Note: the PDK is modified. The flow below ran on ASAP7 with modified .lib files, in which the cells' delays, pin capacitances and power were randomly rescaled. The results are therefore not those of the original ASAP7. The other PDK files (.lef, .gds, wire RC) are unchanged.

`src/rtl/bcd_counter_mod_04.sv`:
```
// bcd_counter_mod_04: parametrised multi-digit BCD modulo-N counter.
// DIGITS BCD digits, counting 0..MODULUS-1 up or down, with a synchronous
// preset, a registered one-cycle wrap pulse (cout_04) and a combinational
// terminal count (tc_04) so stages can be chained sec -> min -> hour.
// Optional build macro BCD_CNT_SAT_EN: saturate at the range ends instead
// of wrapping; cout_04 then marks only the first saturating attempt.
module bcd_counter_mod_04 #(
  parameter int DIGITS  = 2,
  parameter int MODULUS = 60
) (
  input  logic                  clk_04,
  input  logic                  rst_n_04,
  input  logic                  en_04,
  input  logic                  up_04,
  input  logic                  load_04,
  input  logic [4*DIGITS-1:0]   load_val_04,
  output logic [4*DIGITS-1:0]   dout_04,
  output logic                  cout_04,
  output logic                  tc_04
);

  localparam int W = 4 * DIGITS;

  // 10^n, used to bound MODULUS at elaboration time
  function automatic int pow10(input int n);
    int r;
    r = 1;
    for (int i = 0; i < n; i++) r = r * 10;
    return r;
  endfunction

  // Binary integer to packed BCD, digit 0 in the low nibble
  function automatic logic [W-1:0] to_bcd(input int v);
    logic [W-1:0] r;
    int           rem;
    r   = '0;
    rem = v;
    for (int i = 0; i < DIGITS; i++) begin
      r[4*i +: 4] = 4'(rem % 10);
      rem = rem / 10;
    end
    return r;
  endfunction

  localparam int           MAX_MOD = pow10(DIGITS);
  localparam logic [W-1:0] MAX_BCD = to_bcd(MODULUS - 1);

  // Reject illegal parameter combinations while elaborating
  if (DIGITS < 1 || DIGITS > 4 || MODULUS < 2 || MODULUS > MAX_MOD) begin : g_param_check
    $error("bcd_counter_mod_04: illegal DIGITS/MODULUS combination");
  end

  logic [W-1:0] inc_val;
  logic [W-1:0] dec_val;
  logic         carry;
  logic         borrow;
  logic         at_max;
  logic         at_zero;
  logic         load_ok;

  assign at_max  = (dout_04 == MAX_BCD);
  assign at_zero = (dout_04 == '0);

  // Terminal count is purely combinational so the next stage steps on the same edge
  assign tc_04 = en_04 & ~load_04 & (up_04 ? at_max : at_zero);

  // Per-digit BCD increment and decrement with ripple carry/borrow across digits
  always_comb begin
    inc_val = dout_04;
    dec_val = dout_04;
    carry   = 1'b1;
    borrow  = 1'b1;
    for (int i = 0; i < DIGITS; i++) begin
      if (carry) begin
        if (dout_04[4*i +: 4] == 4'd9) begin
          inc_val[4*i +: 4] = 4'd0;
        end else begin
          inc_val[4*i +: 4] = dout_04[4*i +: 4] + 4'd1;
          carry = 1'b0;
        end
      end
      if (borrow) begin
        if (dout_04[4*i +: 4] == 4'd0) begin
          dec_val[4*i +: 4] = 4'd9;
        end else begin
          dec_val[4*i +: 4] = dout_04[4*i +: 4] - 4'd1;
          borrow = 1'b0;
        end
      end
    end
  end

  // A preset is accepted only if every nibble is BCD and the value is in range;
  // for valid BCD the packed compare orders the same as the decimal value
  always_comb begin
    load_ok = 1'b1;
    for (int i = 0; i < DIGITS; i++) begin
      if (load_val_04[4*i +: 4] > 4'd9) load_ok = 1'b0;
    end
    if (load_val_04 > MAX_BCD) load_ok = 1'b0;
  end

`ifdef BCD_CNT_SAT_EN
  logic sat_seen;

  // Saturating counter: hold at the range ends, pulse cout_04 on the first attempt only
  always_ff @(posedge clk_04 or negedge rst_n_04) begin
    if (!rst_n_04) begin
      dout_04  <= '0;
      cout_04  <= 1'b0;
      sat_seen <= 1'b0;
    end else if (load_04) begin
      dout_04  <= load_ok ? load_val_04 : '0;
      cout_04  <= 1'b0;
      sat_seen <= 1'b0;
    end else if (en_04) begin
      if (up_04 ? at_max : at_zero) begin
        cout_04  <= ~sat_seen;
        sat_seen <= 1'b1;
      end else begin
        dout_04  <= up_04 ? inc_val : dec_val;
        cout_04  <= 1'b0;
        sat_seen <= 1'b0;
      end
    end else begin
      cout_04  <= 1'b0;
      sat_seen <= 1'b0;
    end
  end
`else
  // Wrapping counter: load beats enable beats hold; cout_04 marks each wrap for one cycle
  always_ff @(posedge clk_04 or negedge rst_n_04) begin
    if (!rst_n_04) begin
      dout_04 <= '0;
      cout_04 <= 1'b0;
    end else if (load_04) begin
      dout_04 <= load_ok ? load_val_04 : '0;
      cout_04 <= 1'b0;
    end else if (en_04) begin
      if (up_04) begin
        dout_04 <= at_max ? '0 : inc_val;
        cout_04 <= at_max;
      end else begin
        dout_04 <= at_zero ? MAX_BCD : dec_val;
        cout_04 <= at_zero;
      end
    end else begin
      cout_04 <= 1'b0;
    end
  end
`endif

endmodule

```
`config.mk`:
```
export PLATFORM = asap7
export DESIGN_NAME = bcd_counter_mod_04
export DESIGN_NICKNAME = d
export VERILOG_FILES = /design/src/rtl/bcd_counter_mod_04.sv
export SDC_FILE = /design/constraint.sdc
export NUM_CORES = 1
export LEC_CHECK = 0
export ABC_AREA = 1
export BUFFER_PORTS_ARGS = -buffer_cell BUFx2_ASAP7_75t_R
export CAP_MARGIN = 10
export CORE_UTILIZATION = 48
export CORNER = TC
export DETAILED_ROUTE_END_ITERATION = 7
export GPL_TIMING_DRIVEN = 0
export PLACE_DENSITY = 0.72
export SLEW_MARGIN = 0
export SYNTH_ARGS = -nofsm -noshare
export SYNTH_HDL_FRONTEND = slang
export SYNTH_SLANG_ARGS = --single-unit
export TC_NLDM_LIB_FILES = /design/modified/asap7sc7p5t_AO_RVT_TT_nldm_211120.lib /design/modified/asap7sc7p5t_INVBUF_RVT_TT_nldm_220122.lib /design/modified/asap7sc7p5t_OA_RVT_TT_nldm_211120.lib /design/modified/asap7sc7p5t_SIMPLE_RVT_TT_nldm_211120.lib /design/modified/asap7sc7p5t_SEQ_RVT_TT_nldm_220123.lib
```
`constraint.sdc`:
```
# times in ps, capacitances in fF
create_clock -name clk_04 -period 350 [get_ports clk_04]
set_clock_uncertainty 10 [all_clocks]
set_input_delay 52.5 -clock clk_04 [delete_from_list [all_inputs] [get_ports clk_04]]
set_output_delay 52.5 -clock clk_04 [all_outputs]
set_load 2 [all_outputs]
```
`asap7_excerpts/config.mk`:
```
# Excerpt of asap7/config.mk
# The design's config.mk overrides what is set with ?=.
export DONT_USE_CELLS          = *x1p*_ASAP7* *xp*_ASAP7*
export DONT_USE_CELLS          += SDF* ICG*
export PLACE_DENSITY ?= 0.60
export MIN_ROUTING_LAYER       ?= M2
export MIN_CLK_ROUTING_LAYER   ?= M4
export MAX_ROUTING_LAYER       ?= M7
```
`asap7_excerpts/tech.lef`:
```
# Excerpt of asap7/lef/asap7_tech_1x_201209.lef
LAYER M1
  TYPE ROUTING ;
  DIRECTION VERTICAL ;
  PITCH 0.036 ;
  WIDTH 0.018 ;
END M1
LAYER M2
  TYPE ROUTING ;
  DIRECTION HORIZONTAL ;
  WIDTH 0.018 ;
  PITCH 0.045 0.036 ;
END M2
LAYER M3
  TYPE ROUTING ;
  DIRECTION VERTICAL ;
  PITCH 0.036 ;
  WIDTH 0.018 ;
END M3
LAYER M4
  TYPE ROUTING ;
  DIRECTION HORIZONTAL ;
  PITCH 0.048 ;
  WIDTH 0.024 ;
END M4
LAYER M5
  TYPE ROUTING ;
  DIRECTION VERTICAL ;
  PITCH 0.048 ;
  WIDTH 0.024 ;
END M5
LAYER M6
  TYPE ROUTING ;
  DIRECTION HORIZONTAL ;
  PITCH 0.064 ;
  WIDTH 0.032 ;
END M6
LAYER M7
  TYPE ROUTING ;
  DIRECTION VERTICAL ;
  PITCH 0.064 ;
  WIDTH 0.032 ;
  TYPE ROUTING ;
  DIRECTION VERTICAL ;
END M7
# Excerpt of asap7/lef/asap7sc7p5t_28_R_1x_220121a.lef
SITE asap7sc7p5t
  CLASS CORE ;
  SIZE 0.054 BY 0.270 ;
END asap7sc7p5t
```
`asap7_excerpts/setRC.tcl`:
```
# Excerpt of asap7/setRC.tcl
# kohm/um and fF/um, for estimates until the routed wires are extracted.
set_layer_rc -layer M2 -resistance 4.62311E-02 -capacitance 1.84542E-01
set_layer_rc -layer M3 -resistance 3.63251E-02 -capacitance 1.53955E-01
set_layer_rc -layer M4 -resistance 2.03083E-02 -capacitance 1.89434E-01
set_layer_rc -layer M5 -resistance 1.93005E-02 -capacitance 1.71593E-01
set_layer_rc -layer M6 -resistance 1.18619E-02 -capacitance 1.76146E-01
set_layer_rc -layer M7 -resistance 1.25311E-02 -capacitance 1.47030E-01
set_wire_rc -signal -resistance 3.23151E-02 -capacitance 1.73323E-01
set_wire_rc -clock -resistance 5.13971E-02 -capacitance 1.44549E-01
```
`asap7_excerpts/modified/cells.lib`:
```
/* modified .lib: these are not the original PDK's values */
/* Excerpt of the modified library that the flow read. Cells: for some kinds of gate, the type with
   the most instances after synthesis of run 1. It also covers part of the worst setup path after
   synthesis of run 1. Delay tables are given for some arcs of that path, cut to the rows and
   columns near its slews and loads. The other tables are samples, cut to their first index points.
   All files have the units and conditions of the first. Everything else is left out. */
/* /design/modified/asap7sc7p5t_AO_RVT_TT_nldm_211120.lib (modified) */
library (asap7sc7p5t_AO_RVT_TT_nldm_211120) {
  delay_model : table_lookup;
  capacitive_load_unit (1,ff);
  leakage_power_unit : "1pW";
  time_unit : "1ps";
  voltage_unit : "1V";
  nom_voltage : 0.7;
  lu_table_template (delay_template_7x7_x1) {
    variable_1 : input_net_transition;
    variable_2 : total_output_net_capacitance;
  }
  power_lut_template (power_template_7x7_x1) {
    variable_1 : input_transition_time;
    variable_2 : total_output_net_capacitance;
  }
  cell (AOI21x1_ASAP7_75t_R) {
    area : 0.11664;
    leakage_power () {
      value : 143.464;
    }
    pin (Y) {
      direction : output;
      function : "(!A1 * !B) + (!A2 * !B)";
      timing () {
        related_pin : "A1";
        timing_sense : negative_unate;
        timing_type : combinational;
        cell_rise (delay_template_7x7_x1) {
          index_1 ("20, 40");
          index_2 ("1.44, 2.88, 5.76");
          values ( \
            "18.3038, 24.7057, 37.3349", \
            "22.4183, 30.0433, 43.0208" \
          );
        }
      }
      internal_power () {
        related_pin : "B";
        when : "(!A1 * !A2)";
        rise_power (power_template_7x7_x1) {
          index_1 ("5, 10, 20");
          index_2 ("0.36, 0.72, 1.44");
          values ( \
            "0.350047, 0.355494, 0.36214", \
            "0.342119, 0.348893, 0.355022", \
            "0.341757, 0.341673, 0.343799" \
          );
        }
      }
    }
    pin (A1) {
      direction : input;
      capacitance : 1.17927;
    }
    pin (A2) {
      direction : input;
      capacitance : 1.02109;
    }
    pin (B) {
      direction : input;
      capacitance : 1.20243;
    }
  }
}
/* /design/modified/asap7sc7p5t_INVBUF_RVT_TT_nldm_220122.lib (modified) */
library (asap7sc7p5t_INVBUF_RVT_TT_nldm_211120) {
  lu_table_template (delay_template_7x7_x1) {
    variable_1 : input_net_transition;
    variable_2 : total_output_net_capacitance;
  }
  cell (BUFx6f_ASAP7_75t_R) {
    area : 0.1458;
    leakage_power () {
      value : 249.656;
    }
    pin (Y) {
      direction : output;
      function : "A";
      timing () {
        related_pin : "A";
        timing_sense : positive_unate;
        timing_type : combinational;
        cell_rise (delay_template_7x7_x1) {
          index_1 ("5, 10, 20");
          index_2 ("2.88, 5.76, 11.52");
          values ( \
            "15.864, 18.4792, 23.0719", \
            "17.7335, 20.3433, 24.9426", \
            "21.3035, 23.9028, 28.4829" \
          );
        }
      }
    }
    pin (A) {
      direction : input;
      capacitance : 1.31113;
    }
  }
  cell (INVx1_ASAP7_75t_R) {
    area : 0.04374;
    leakage_power () {
      value : 57.8094;
    }
    pin (Y) {
      direction : output;
      function : "!A";
      timing () {
        related_pin : "A";
        timing_sense : negative_unate;
        timing_type : combinational;
        cell_rise (delay_template_7x7_x1) {
          index_1 ("5, 10, 20");
          index_2 ("0.72, 1.44");
          values ( \
            "5.66386, 8.06982", \
            "7.13348, 9.52504", \
            "9.50642, 12.5203" \
          );
        }
      }
    }
    pin (A) {
      direction : input;
      capacitance : 0.960888;
    }
  }
}
/* /design/modified/asap7sc7p5t_OA_RVT_TT_nldm_211120.lib (modified) */
library (asap7sc7p5t_OA_RVT_TT_nldm_211120) {
  lu_table_template (delay_template_7x7_x1) {
    variable_1 : input_net_transition;
    variable_2 : total_output_net_capacitance;
  }
  cell (OA21x2_ASAP7_75t_R) {
    area : 0.10206;
    leakage_power () {
      value : 147.592;
    }
    pin (Y) {
      direction : output;
      function : "(A1 * B) + (A2 * B)";
      timing () {
        related_pin : "A1";
        timing_sense : positive_unate;
        timing_type : combinational;
        cell_rise (delay_template_7x7_x1) {
          index_1 ("5, 10, 20");
          index_2 ("1.44, 2.88, 5.76");
          values ( \
            "32.1834, 37.8104, 47.577", \
            "34.5039, 40.1272, 49.8817", \
            "39.5548, 45.0926, 54.8643" \
          );
        }
      }
    }
    pin (A1) {
      direction : input;
      capacitance : 0.798745;
    }
    pin (A2) {
      direction : input;
      capacitance : 0.842243;
    }
    pin (B) {
      direction : input;
      capacitance : 0.824622;
    }
  }
}
/* /design/modified/asap7sc7p5t_SIMPLE_RVT_TT_nldm_211120.lib (modified) */
library (asap7sc7p5t_SIMPLE_RVT_TT_nldm_211120) {
  lu_table_template (delay_template_7x7_x1) {
    variable_1 : input_net_transition;
    variable_2 : total_output_net_capacitance;
  }
  power_lut_template (power_template_7x7_x1) {
    variable_1 : input_transition_time;
    variable_2 : total_output_net_capacitance;
  }
  cell (AND2x4_ASAP7_75t_R) {
    area : 0.1458;
    pin (Y) {
      direction : output;
      function : "(A * B)";
      timing () {
        related_pin : "A";
        timing_sense : positive_unate;
        timing_type : combinational;
        cell_fall (delay_template_7x7_x1) {
          index_1 ("40, 80, 160");
          index_2 ("2.88, 5.76");
          values ( \
            "33.9612, 37.3127", \
            "44.2378, 47.9463", \
            "59.0123, 63.0482" \
          );
        }
      }
    }
    pin (A) {
      direction : input;
      capacitance : 1.08419;
    }
    pin (B) {
      direction : input;
      capacitance : 1.0456;
    }
  }
  cell (AND3x1_ASAP7_75t_R) {
    area : 0.08748;
    leakage_power () {
      value : 78.5928;
    }
    pin (Y) {
      direction : output;
      function : "(A * B * C)";
    }
    pin (A) {
      direction : input;
      capacitance : 0.62514;
    }
    pin (B) {
      direction : input;
      capacitance : 0.586196;
    }
    pin (C) {
      direction : input;
      capacitance : 0.585427;
    }
  }
  cell (NAND2x1_ASAP7_75t_R) {
    area : 0.08748;
    leakage_power () {
      value : 66.6019;
    }
    pin (Y) {
      direction : output;
      function : "(!A) + (!B)";
      timing () {
        related_pin : "A";
        timing_sense : negative_unate;
        timing_type : combinational;
        cell_rise (delay_template_7x7_x1) {
          index_1 ("5, 10");
          index_2 ("0.72, 1.44");
          values ( \
            "13.3865, 17.2103", \
            "15.5993, 19.5487" \
          );
        }
      }
    }
    pin (A) {
      direction : input;
      capacitance : 1.25753;
    }
    pin (B) {
      direction : input;
      capacitance : 1.25772;
    }
  }
  cell (NOR2x1_ASAP7_75t_R) {
    area : 0.08748;
    leakage_power () {
      value : 73.8565;
    }
    pin (Y) {
      direction : output;
      function : "(!A * !B)";
      timing () {
        related_pin : "B";
        timing_sense : negative_unate;
        timing_type : combinational;
        cell_fall (delay_template_7x7_x1) {
          index_1 ("20, 40, 80");
          index_2 ("2.88, 5.76");
          values ( \
            "17.2843, 25.4901", \
            "22.7977, 31.6626", \
            "30.5408, 42.3713" \
          );
        }
      }
      internal_power () {
        related_pin : "B";
        rise_power (power_template_7x7_x1) {
          index_1 ("5, 10");
          index_2 ("0.72, 1.44, 2.88");
          values ( \
            "0.360368, 0.367431, 0.372506", \
            "0.348943, 0.35981, 0.362825" \
          );
        }
      }
    }
    pin (A) {
      direction : input;
      capacitance : 1.46199;
    }
    pin (B) {
      direction : input;
      capacitance : 1.48508;
    }
  }
  cell (OR3x1_ASAP7_75t_R) {
    area : 0.08748;
    leakage_power () {
      value : 88.9079;
    }
    pin (Y) {
      direction : output;
      function : "(A) + (B) + (C)";
      timing () {
        related_pin : "A";
        timing_sense : positive_unate;
        timing_type : combinational;
        cell_rise (delay_template_7x7_x1) {
          index_1 ("5, 10");
          index_2 ("0.72, 1.44");
          values ( \
            "14.3691, 17.6742", \
            "16.1788, 19.4777" \
          );
        }
      }
    }
    pin (A) {
      direction : input;
      capacitance : 0.816282;
    }
    pin (B) {
      direction : input;
      capacitance : 0.763226;
    }
    pin (C) {
      direction : input;
      capacitance : 0.76362;
    }
  }
  cell (TIEHIx1_ASAP7_75t_R) {
    area : 0.04374;
    leakage_power () {
      value : 0.68393;
    }
    pin (H) {
      direction : output;
      function : "1";
    }
  }
  cell (XOR2x2_ASAP7_75t_R) {
    area : 0.16038;
    leakage_power () {
      value : 220.151;
    }
    pin (Y) {
      direction : output;
      function : "(A * !B) + (!A * B)";
      timing () {
        related_pin : "A";
        timing_sense : positive_unate;
        timing_type : combinational;
        when : "!B";
        cell_rise (delay_template_7x7_x1) {
          index_1 ("5, 10");
          index_2 ("1.44, 2.88");
          values ( \
            "34.268, 40.0797", \
            "36.0626, 41.8703" \
          );
        }
      }
    }
    pin (A) {
      direction : input;
      capacitance : 1.27996;
    }
    pin (B) {
      direction : input;
      capacitance : 1.35112;
    }
  }
}
/* /design/modified/asap7sc7p5t_SEQ_RVT_TT_nldm_220123.lib (modified) */
library (asap7sc7p5t_SEQ_RVT_TT_nldm_220123) {
  lu_table_template (delay_template_7x7) {
    variable_1 : input_net_transition;
    variable_2 : total_output_net_capacitance;
  }
  power_lut_template (passive_power_template_7x1) {
    variable_1 : input_transition_time;
  }
  cell (DFFASRHQNx1_ASAP7_75t_R) {
    area : 0.37908;
    leakage_power () {
      value : 277.013;
    }
    pin (QN) {
      direction : output;
      function : "IQN";
      timing () {
        related_pin : "CLK";
        timing_sense : non_unate;
        timing_type : rising_edge;
        cell_fall (delay_template_7x7) {
          index_1 ("5, 10");
          index_2 ("1.44, 2.88, 5.76");
          values ( \
            "65.109, 75.282, 90.3227", \
            "67.0408, 77.2188, 92.2594" \
          );
        }
      }
    }
    pin (CLK) {
      direction : input;
      capacitance : 0.495302;
      internal_power () {
        when : "(!D * !RESETN * !SETN * !QN)";
        rise_power (passive_power_template_7x1) {
          index_1 ("5, 10");
          values ( \
            "0.456594, 0.451625" \
          );
        }
      }
    }
    pin (D) {
      direction : input;
      capacitance : 0.600997;
    }
    pin (RESETN) {
      direction : input;
      capacitance : 0.791575;
    }
    pin (SETN) {
      direction : input;
      capacitance : 1.15501;
    }
    ff (IQN,IQNN) {
      clear : "!SETN";
      clocked_on : "CLK";
      next_state : "!D";
      preset : "!RESETN";
    }
  }
}
```
The following results are with the modified .lib, not the original.
Use of the excerpt's cells after synthesis of run 1:

Cells by type
* INVx1: number 27, total area 1.181 µm²
* AOI21x1: number 23, total area 2.683 µm²
* NOR2x1: number 21, total area 1.837 µm²
* AND3x1: number 12, total area 1.050 µm²
* DFFASRHQNx1: number 9, total area 3.412 µm²
* BUFx6f: number 6, total area 0.875 µm²
* XOR2x2: number 3, total area 0.481 µm²
* AND2x4: number 2, total area 0.292 µm²
* OA21x2: number 2, total area 0.204 µm²
* NAND2x1: number 2, total area 0.175 µm²
* OR3x1: number 2, total area 0.175 µm²
* TIEHIx1: number 1, total area 0.044 µm²
* types not in the excerpt (12): number 24, total area 2.887 µm²
* all cells: number 134, total area 15.294 µm²

Cell delays on the worst setup path before layout of run 1:

OpenSTA, ideal clock, no wires.

* path type: flip-flop to flip-flop
* clock arrival at the launching flip-flop: 0.0 ps

Arc by arc
* DFFASRHQNx1: timing arc CLK to QN, transitions rise to fall, slew at the input 0.0 ps, fanout 5, load 5.31 fF, arc delay 86.0 ps
* AND2x4: timing arc A to Y, transitions fall to fall, slew at the input 60.0 ps, fanout 2, load 1.58 fF, arc delay 37.5 ps
* AOI21x1: timing arc A2 to Y, transitions fall to rise, slew at the input 10.3 ps, fanout 3, load 2.86 fF, arc delay 22.3 ps
* NOR2x1: timing arc B to Y, transitions rise to fall, slew at the input 35.1 ps, fanout 2, load 3.53 fF, arc delay 23.4 ps
* AOI21x1: timing arc A1 to Y, transitions fall to rise, slew at the input 29.8 ps, fanout 5, load 4.26 fF, arc delay 33.4 ps
* AOI211x1: timing arc B to Y, transitions rise to fall, slew at the input 49.5 ps, fanout 1, load 1.48 fF, arc delay 25.8 ps
* NOR2x1: timing arc B to Y, transitions fall to rise, slew at the input 38.0 ps, fanout 1, load 0.60 fF, arc delay 12.7 ps

* data arrival time: 241.1 ps
* data required time: 313.1 ps
* slack: 71.9 ps

The following results are with the modified .lib, not the original.
==> implementation parameters, run 1 <==
Parameter                              Value

Route
  Vias per cell    5.46
  Via Count    1180
  Wirelength, routed    296 µm
  Final routed wire length divided by cell count    1.37 µm
  DRC violations left    0
  Initial detailed-routing violation count    30
  Antenna-violating nets left    0
  Number of iterations in the first detailed-routing pass    2

Global routing
  Wire length of the first global-routing pass    approximately 470 µm
  Fraction of M4 tracks used by global routing    ~1.9%
  Total congestion overflow    0
  Fraction of M2 tracks used by global routing    about 14%
  Total routing resource utilization after global routing    around 6.3%
  Via count of the first global-routing pass    approximately 1.2k
  Pin count of the biggest net entering global routing    10
  Busiest layer in global routing    M2
  M3 Use GR    12.4%

CTS
  # clock sinks    9
  Number of buffers on the longest clock path    2
  Maximum level of the CTS H-tree    1
  Clock latency on the worst-skew pair    approximately 45 ps
  Clock-pin slew of the registers on the worst-case setup and hold paths    23 ps
  Clock tree from TritonCTS    done
  Number of CTS-inserted buffers    3
  Root buffer cell    BUFx2_ASAP7_75t_R

Logic synthesis
  Count of state elements after synthesis    9
  Synth unique cells    24
  Largest cells by area after synthesis    DFFASRHQNx1_ASAP7_75t_R, AOI21x1_ASAP7_75t_R, NOR2x1_ASAP7_75t_R
  Synthesized netlist cell count    134
  Total of warnings raised by yosys    1
  Largest family of logic cells by synthesized area    simple AND/OR/NAND/NOR gates
  Area of the mapped netlist    15.3 µm²
  Share of async-settable or async-resettable flops after synthesis    100%
  Area fraction of the dominant cell type after synthesis    22.3%
  Leading area contributor after synthesis    DFFASRHQNx1_ASAP7_75t_R
  Simple-gate area share of the yosys netlist    30.9%
  XOR/XNOR Fraction of Synth Area    4.19%
  Fraction of the yosys area taken by sequential cells    22.3%
  Synthesized-area fraction occupied by adder cells    0%
  Post-Synthesis Mean Instance Area    about 0.11 µm²
  Compound-gate portion of the synthesized area    about a quarter
  Main flop type after synthesis    DFFASRHQNx1_ASAP7_75t_R

STA
  Upper clock frequency limit    2960 MHz
  Final Critical Period    338 ps
  Post-route clock period utilization    between 90% and 100%
  Number of slew-limit violations in the final report    0
  Hold Worst Slack    7.10 ps
  Max_slew headroom    76.1%
  Transition time at the pin with the least slew margin    76.4 ps
  Setup_tns    0 ps
  Setup repair after global routing missed its margin    no
  Setup-failing EPs final    0
  Final count of hold timing violations    0

Place
  Number of port buffers    20
  Detailed placer's ending HPWL    about 230 µm
  Gpl congestion    0.490
  Placed cell areas    18.3 µm²

Final layout
  Leading cell types in the layout, fill and taps excluded    INVx1_ASAP7_75t_R, BUFx2_ASAP7_75t_R, AOI21x1_ASAP7_75t_R
  Ant diodes    0
  Final-layout fill cell count    197
  Post-layout net count    190
  Share of final-layout standard cells stronger than drive strength 1    35.8%
  Area added between synthesis and finish    27.5%
  Footprint of the multi-input gates    9.45 µm²
  Register area    3.41 µm²
  Leading cell type in the layout, fill and taps excluded    INVx1_ASAP7_75t_R
  Final core area utilization    between 60 and 70%
  Area of all placed cells without fillers    ~19 µm²

Setup path
  Start-to-end type of the worst setup path    reg -> out
  Arrival time reported for the critical path endpoint    about 280 ps
  Crit path capture type    primary output
  Required time worst endpoint    288 ps
  Top fanout value on the critical path    4
  Worst setup SP type    flop

Pwr
  Gate power share    58.2%
  LEAKAGE    ~12 nW
  Cell internal power dissipation    0.000118 W
  Worst vdd ir    ~5100 µV
  Register share of total power    26.6%
  Clock power frac    15.2%
  Cell Pwr Density    approximately 9500 mW/mm²
  Overall power consumption    0.000185 W
  Switching power    0.0000664 W
  Switching Fraction    36.0%

Outcome
  Status    finished, final reports clean

Floorplan
  Number of ports placed on the die boundary    23
  Y dimension of the die    7.64 µm
  Initial Utilization    50.4%
  Overall die width    7.64 µm
  Std-Cell Core Area    30.3 µm²
  Number of standard-cell rows in the floorplan    20
  DIE AREA    58.4 µm²

Worst hold path
  Kind of path behind the tightest hold check    in -> async

Run
  Max-cap viol count    0
## power by group through the flow
stage,clock network [W],registers (W),logic (W)
after floorplan,0,0.0000503,0.0000822
after CTS,0.0000287,0.0000490,0.0000999
after global placement,0,0.0000506,0.0000950
after detailed placement,0,0.0000507,0.0000958
final,0.0000281,0.0000490,0.000107
after global routing,0.0000296,0.0000492,0.000111
## critical path, stage by stage, from the launching register on
cell                     delay, ps
DFFASRHQNx1_ASAP7_75t_R         71
BUFx6f_ASAP7_75t_R              27
AND2x4_ASAP7_75t_R              24
AND3x1_ASAP7_75t_R              21
NAND2x1_ASAP7_75t_R             25
AOI211x1_ASAP7_75t_R            31
BUFx3_ASAP7_75t_R               30
## timing repair
item	in CTS	in global routing
setup buffers	3	6
hold buffers	1	0
setup endpoints to repair	1	1
hold endpoints to repair	9	0
cloned	0	0
resized for setup	0	2
pin swaps	0	3
## cell type report
class | count | share of cell area, %
tap | 40 | 5.98
tie | 9 | 2.02
clock buffer | 4 | 1.50
buffer | 8 | 5.68
timing repair buffer | 30 | 12.0
sequential | 9 | 17.5
multi-input combinational | 87 | 48.5
inverter | 29 | 6.88
## cell families (layout without fill, tap and decap cells)
logic type                after synthesis  in the layout
DFF                                     9              9
other                                   1              9
xor gates and xnor gates                4              4
AOI/OAI and AO/OA                      32             32
and+or+nand+nor                        51             51
buffers and inverters                  37             71
## metrics by stage
stage / cells / worst slack [ps]
final: 216 / 12.2
after global routing: 216 / 0.229
after CTS: 210 / 4.01
after detailed placement: 202 / 46.7
after global placement: 202 / 49.0
after floorplan: 142 / 71.9
## worst paths after layout
path                         endpoint  slack [ps]      startpoint  cells past startpoint
min in group clk_04        dout_04[0]          17  load_val_04[0]                      3
setup / recovery                tc_04          12      dout_04[5]                      6
setup reg to reg           dout_04[6]          47      dout_04[4]                      8
hold / removal             dout_04[5]           7        rst_n_04                      2
max in group asynchronous     cout_04         304        rst_n_04                      2
hold reg to reg            dout_04[7]          93      dout_04[7]                      4
## sequential cells by signal (all words and copies together), names as in the netlist
register / flops
cout_04: 1
dout_04: 8
## synth_stat cells (2+ instances only)
| master | number |
|---|---|
| AND2x2_ASAP7_75t_R | 9 |
| AND2x4_ASAP7_75t_R | 2 |
| AND3x1_ASAP7_75t_R | 12 |
| AO21x1_ASAP7_75t_R | 2 |
| AOI211x1_ASAP7_75t_R | 3 |
| AOI21x1_ASAP7_75t_R | 23 |
| BUFx4f_ASAP7_75t_R | 2 |
| BUFx6f_ASAP7_75t_R | 6 |
| DFFASRHQNx1_ASAP7_75t_R | 9 |
| INVx1_ASAP7_75t_R | 27 |
| NAND2x1_ASAP7_75t_R | 2 |
| NOR2x1_ASAP7_75t_R | 21 |
| OA21x2_ASAP7_75t_R | 2 |
| OR3x1_ASAP7_75t_R | 2 |
| XOR2x2_ASAP7_75t_R | 3 |
## layer usage
layer	vias to the layer above	routed length (µm)
M4	13	23
M2	623	114
M7	-	0
M1	493	-
M3	51	147
M5	0	12
M6	0	0
Power figures use the tool's default switching activity.
==> run 2: changes to the inputs <==
CELL_PAD_IN_SITES_DETAIL_PLACEMENT = 1   (was unset)
CELL_PAD_IN_SITES_GLOBAL_PLACEMENT = 2   (was unset)
CORE_UTILIZATION = 34   (was 48)
PLACE_DENSITY = unset   (was 0.72)
PLACE_DENSITY_LB_ADDON = 0.1   (was unset)
The following results are with the modified .lib, not the original.
==> run 2 against run 1 <==
Against the previous run: sequential share of layout area decreased by 0.43 points; total power increased by 0.93%; critical path depth is the same; first-iteration DRC count fell by 57%; clock power decreased by 2%; register-to-register slack got worse by 7 ps; final cell count increased by 5.1%; via count grew 3.1%; count of clock-buffer cells in the layout unchanged; wire length is 15% higher; sequential power is essentially flat; largest cell class unchanged; largest power group unchanged.
==> implementation parameters, run 2 (synthesis gave the netlist of run 1 again) <==
Parameter                              Value

Route
  Via Count    1217 (+3.1%)
  Vias per cell    5.36 (-1.9%)
  Initial detailed-routing violation count    13 (-57%)
  Antenna-violating nets left    0 (unchanged)
  DRC violations left    0 (unchanged)
  Final routed wire length divided by cell count    1.49 µm (+9.0%)
  Wirelength, routed    339 µm (+15%)
  Number of iterations in the first detailed-routing pass    2 (unchanged)

Setup path
  Slowest Stage Delay on Critical Path    71 ps (about the same)
  Cell-by-cell listing of the critical path    BUFx6f > AND2x4 > AND3x1 > NAND2x1 > AOI211x1 > BUFx3
  Required time worst endpoint    288 ps (about the same)
  Cell type of the slowest stage on the worst timing path    DFFASRHQNx1_ASAP7_75t_R
  Worst setup SP type    flop
  Start-to-end type of the worst setup path    reg -> out
  Arrival time reported for the critical path endpoint    275 ps (about the same)
  Crit path capture type    primary output
  Top fanout value on the critical path    6 (+2)

STA
  Hold Worst Slack    7.56 ps (+0.453 ps)
  Setup_tns    0 ps (unchanged)
  Setup repair after global routing missed its margin    no
  Post-route worst setup slack    12.2 ps (-0.0145 ps)
  Upper clock frequency limit    2960 MHz (about the same)
  Transition time at the pin with the least slew margin    73.2 ps (-3.20 ps)
  Final count of hold timing violations    0 (unchanged)
  Max_slew headroom    77.1% (+1.0 points)
  Final Critical Period    338 ps (+0.0145 ps)
  Setup-failing EPs final    0 (unchanged)
  Post-route clock period utilization    96.5% (about the same)
  Number of slew-limit violations in the final report    0 (unchanged)

Global routing
  Total congestion overflow    0 (unchanged)
  Wire length of the first global-routing pass    562 µm (+19%)
  Via count of the first global-routing pass    1151 (-0.35%)
  Total routing resource utilization after global routing    5.80% (-0.53 points)
  Pin count of the biggest net entering global routing    10 (unchanged)

CTS
  # clock sinks    9 (unchanged)
  Root buffer cell    BUFx2_ASAP7_75t_R
  Clock tree from TritonCTS    done
  Number of buffers on the longest clock path    2 (unchanged)
  Number of CTS-inserted buffers    3 (unchanged)
  Clock-pin slew of the registers on the worst-case setup and hold paths    23 ps (about the same)
  Maximum level of the CTS H-tree    1 (unchanged)
  Clock latency on the worst-skew pair    44 ps (about the same)

Pwr
  Cell Pwr Density    9320 mW/mm² (-1.6%)
  LEAKAGE    12.5 nW (+2.6%)
  Worst vdd ir    1160 µV (-77%)

Outcome
  Status    finished, final reports clean

Floorplan
  DIE AREA    75.8 µm² (+30%)
  Overall die width    8.71 µm (+14%)
  Number of standard-cell rows in the floorplan    24 (+20%)
  Initial Utilization    35.5% (-15 points)
  Y dimension of the die    8.71 µm (+14%)
  Number of ports placed on the die boundary    23 (unchanged)
  Std-Cell Core Area    43.0 µm² (+42%)

Final layout
  Share of final-layout standard cells stronger than drive strength 1    36.9% (+1.1 points)
  Ant diodes    0 (unchanged)
  Final std cells w/o fill    227 (+5.1%)
  Leading cell type in the layout, fill and taps excluded    INVx1_ASAP7_75t_R
  Registers with the highest flip-flop counts    dout_04 x8, cout_04 x1
  Area added between synthesis and finish    30.7%
  Post-layout net count    193 (+1.6%)
  Final-layout fill cell count    324 (+64%)
  Number of flip-flops under the largest register name    8 (unchanged)
  Leading cell types in the layout, fill and taps excluded    INVx1_ASAP7_75t_R, BUFx2_ASAP7_75t_R, AOI21x1_ASAP7_75t_R
  Area of all placed cells without fillers    20.0 µm² (+2.5%)
  Register containing the most flip-flops in the final layout    dout_04

Place
  Number of port buffers    20 (unchanged)
  Post-placement setup slack    40.7 ps (-6.02 ps)
  Inst Count DP    210 (+4.0%)
  Gpl congestion    0.484 (-1.3%)
  Detailed placer's ending HPWL    259 µm (+13%)
  Placed cell areas    18.5 µm² (+1.3%)

Worst hold path
  Kind of path behind the tightest hold check    in -> async

Run
  Max-cap viol count    0 (unchanged)
## run 2: cell types whose count changed in the layout (fill, tap and decap cells not counted), sizes merged
cell / before / now
BUF: 42 / 45
## run 2: critical path: cells and delay by family, from the launching register on
kind	cells	cell delay [ps]
DFF	1	71
and+or+nand+nor	3	69
buffers and inverters	2	60
AOI/OAI and AO/OA	1	28
## run 2: layout make-up
cell class / count / area [µm²] / share of cell area (%)
Tie cell: 9 / 0.394 / 1.97
Timing Repair Buffer: 33 / 2.60 / 13.0
Buffer: 8 / 1.11 / 5.54
Sequential cell: 9 / 3.41 / 17.1
Multi-Input combinational cell: 87 / 9.45 / 47.3
Clock buffer: 4 / 0.292 / 1.46
Tap cell: 48 / 1.40 / 7.00
Inverter: 29 / 1.34 / 6.71
## run 2: timing repair
item / CTS / global route
gates resized for setup: 1 / 1
pin swaps: 2 / 2
setup endpoints to repair: 1 / 1
hold endpoints to repair: 9 / 0
setup buffers: 5 / 7
hold buffers: 1 / 0
## run 2: through the flow
step / power, W / utilization, %
2_1_floorplan: 0.000133 / -
3_3_place_gp: 0.000147 / 43.0
3_5_place_dp: 0.000147 / 43.0
4_1_cts: 0.000180 / 44.9
5_1_grt: 0.000192 / 46.4
6_report: 0.000186 / 46.4
## run 2: path summary, 6_finish.rpt
check	end	slack, ps	cells past startpoint	start
setup reg to reg	dout_04[6]	40	8	dout_04[4]
min in group clk_04	dout_04[0]	16	3	load_val_04[0]
hold reg to reg	dout_04[5]	94	3	dout_04[5]
max in group asynchronous	dout_04[6]	301	2	rst_n_04
setup / recovery	tc_04	12	6	dout_04[0]
hold / removal	dout_04[3]	8	2	rst_n_04
## run 2: layer usage
layer,routed length (µm),global-route usage (%),vias to the layer above
M7,0,0,-
M6,0,0,0
M5,6,2.09,0
M4,26,1.35,5
M3,147,9.87,48
M2,160,15.0,665
M1,-,-,499
## run 2: where the power goes
group | leakage, nW | switching, W | internal (W)
clock | 0.166 | 0.0000120 | 0.0000156
combinational | 10.9 | 0.0000515 | 0.0000579
sequential | 1.40 | 0.00000329 | 0.0000460
==> run 3: changes to the inputs <==
clock period = 359 ps   (was 350 ps; I/O delays follow)
The following results are with the modified .lib, not the original.
==> run 3 against run 2 <==
Against the previous run: via count fell by 5.2%; non-clock buffer count fell by 10; sequential power fell by 2%; largest cell class unchanged; highest routed layer unchanged; design area fell by 4.4%.
==> implementation parameters, run 3 (synthesis gave the netlist of run 1 again) <==
Parameter                              Value

STA
  Transition time at the pin with the least slew margin    74.6 ps (+1.45 ps)
  Final count of hold timing violations    0 (unchanged)
  Number of slew-limit violations in the final report    0 (unchanged)
  Setup_tns    0 ps (unchanged)
  Setup-failing EPs final    0 (unchanged)
  Max_slew headroom    76.7% (-0.45 points)
  Final Critical Period    350 ps
  Hold Worst Slack    9.23 ps (+1.68 ps)
  Post-route clock period utilization    97.6%
  Upper clock frequency limit    2850 MHz
  Post-route worst setup slack    8.66 ps (-3.51 ps)

Place
  Gpl congestion    0.484 (unchanged)
  Placed cell areas    18.5 µm² (unchanged)
  Post-placement setup slack    48.3 ps (+7.65 ps)
  Number of port buffers    20 (unchanged)
  Detailed placer's ending HPWL    259 µm (unchanged)

Final layout
  Leading cell type in the layout, fill and taps excluded    INVx1_ASAP7_75t_R
  Registers with the highest flip-flop counts    dout_04 x8, cout_04 x1
  Ant diodes    0 (unchanged)
  Register containing the most flip-flops in the final layout    dout_04
  Share of final-layout standard cells stronger than drive strength 1    33.1% (-3.7 points)
  Area of all placed cells without fillers    19.1 µm² (-4.4%)
  Number of flip-flops under the largest register name    8 (unchanged)
  Area added between synthesis and finish    25.0%
  Final core area utilization    44.4% (-2.0 points)
  Leading cell types in the layout, fill and taps excluded    INVx1_ASAP7_75t_R, BUFx2_ASAP7_75t_R, AOI21x1_ASAP7_75t_R
  Post-layout net count    183 (-5.2%)

Route
  Wirelength, routed    314 µm (-7.4%)
  DRC violations left    0 (unchanged)
  Vias per cell    5.32 (-0.81%)
  Antenna-violating nets left    0 (unchanged)
  Initial detailed-routing violation count    13 (unchanged)
  Via Count    1154 (-5.2%)
  Number of iterations in the first detailed-routing pass    2 (unchanged)
  Final routed wire length divided by cell count    1.45 µm (-3.1%)

Pwr
  Cell Pwr Density    8970 mW/mm² (-3.8%)
  Worst vdd ir    1120 µV (-3.6%)
  LEAKAGE    11.7 nW (-6.0%)

Setup path
  Critical R2R Launch    dout_04[1]
  Arrival time reported for the critical path endpoint    286 ps (+11 ps)
  Start point of the critical path    dout_04[1]
  Start-to-end type of the worst setup path    reg -> out
  Cell type of the slowest stage on the worst timing path    DFFASRHQNx1_ASAP7_75t_R
  Required time worst endpoint    295 ps (+8 ps)
  Worst setup SP type    flop
  Number of buffer and inverter instances along the worst setup path    1 (-1)
  Cell-by-cell listing of the critical path    AND2x4 > AND3x1 > NAND2x1 > AOI211x1 > BUFx3
  Crit path capture type    primary output
  Largest delay share family, worst path    flip-flops
  Slowest Stage Delay on Critical Path    92 ps (+21 ps)
  Top fanout value on the critical path    6 (unchanged)

CTS
  Clock tree from TritonCTS    done
  Maximum level of the CTS H-tree    1 (unchanged)
  Number of CTS-inserted buffers    3 (unchanged)
  Clock latency on the worst-skew pair    44 ps (about the same)
  # clock sinks    9 (unchanged)
  Clock-pin slew of the registers on the worst-case setup and hold paths    23 ps (about the same)
  Root buffer cell    BUFx2_ASAP7_75t_R
  Number of buffers on the longest clock path    2 (unchanged)

Worst hold path
  Kind of path behind the tightest hold check    in -> async

Global routing
  Via count of the first global-routing pass    1133 (-1.6%)
  Total congestion overflow    0 (unchanged)
  Total routing resource utilization after global routing    5.49% (-0.31 points)
  Pin count of the biggest net entering global routing    10 (unchanged)
  Wire length of the first global-routing pass    538 µm (-4.3%)

Floorplan
  Y dimension of the die    8.71 µm (unchanged)
  Std-Cell Core Area    43.0 µm² (unchanged)
  DIE AREA    75.8 µm² (unchanged)
  Overall die width    8.71 µm (unchanged)
  Number of standard-cell rows in the floorplan    24 (unchanged)
  Number of ports placed on the die boundary    23 (unchanged)
  Initial Utilization    35.5% (unchanged)

Run
  Max-cap viol count    0 (unchanged)

Outcome
  Status    finished, final reports clean
-- run 3: cell types whose count changed in the layout (fill, tap and decap cells not counted) --
cell / change
BUFx3_ASAP7_75t_R: -10
-- run 3: repair_timing --
action / 4_1_cts / 5_1_grt
endpoints found under the hold margin: 9 / 0
resized for setup: 0 / 2
setup endpoints to repair: 1 / 1
setup buffers: 1 / 1
hold buffers: 1 / 0
pin swaps: 0 / 2
-- run 3: per-stage QoR --
stage                     power, W  instances
final                     0.000172        217
after global routing      0.000177        217
after CTS                 0.000171        216
after detailed placement  0.000144        210
after global placement    0.000143        210
after floorplan           0.000129        142
-- run 3: metal layers --
layer	track usage, %	vias up	wire, µm
M1	-	479	-
M2	13.7	620	144
M3	9.58	47	135
M4	1.35	8	25
M5	2.09	0	8
M6	0	0	0
M7	0	-	0
-- run 3: worst reg2reg max path, stage by stage, from the launching register on --
cell                     delay, ps
DFFASRHQNx1_ASAP7_75t_R         92
AND2x4_ASAP7_75t_R              39
AOI21x1_ASAP7_75t_R             25
NOR2x1_ASAP7_75t_R              27
AOI21x1_ASAP7_75t_R             36
AOI211x1_ASAP7_75t_R            28
NOR2x1_ASAP7_75t_R              14
-- run 3: power by group --
part | internal [W] | switching [W]
registers | 0.0000449 | 0.00000337
clock network | 0.0000152 | 0.0000116
logic | 0.0000487 | 0.0000478
-- run 3: final timing paths --
path                       cells after the start         end  slack [ps]
min in group clk_04                            3  dout_04[0]          18
max in group asynchronous                      2  dout_04[6]         309
setup reg to reg                               6  dout_04[4]          68
hold / removal                                 2  dout_04[3]           9
hold reg to reg                                3  dout_04[0]          90
setup / recovery                               5       tc_04           9
-- run 3: area by class of cell --
cell class / count / area [µm²]
plain buffers: 8 / 1.11
clock buffers: 4 / 0.292
fillers: 310 / 23.9
inverters: 29 / 1.34
multi-input cells: 87 / 9.45
flip-flops and latches: 9 / 3.41
well taps: 48 / 1.40
tie cells: 9 / 0.394
repair buffers: 23 / 1.72
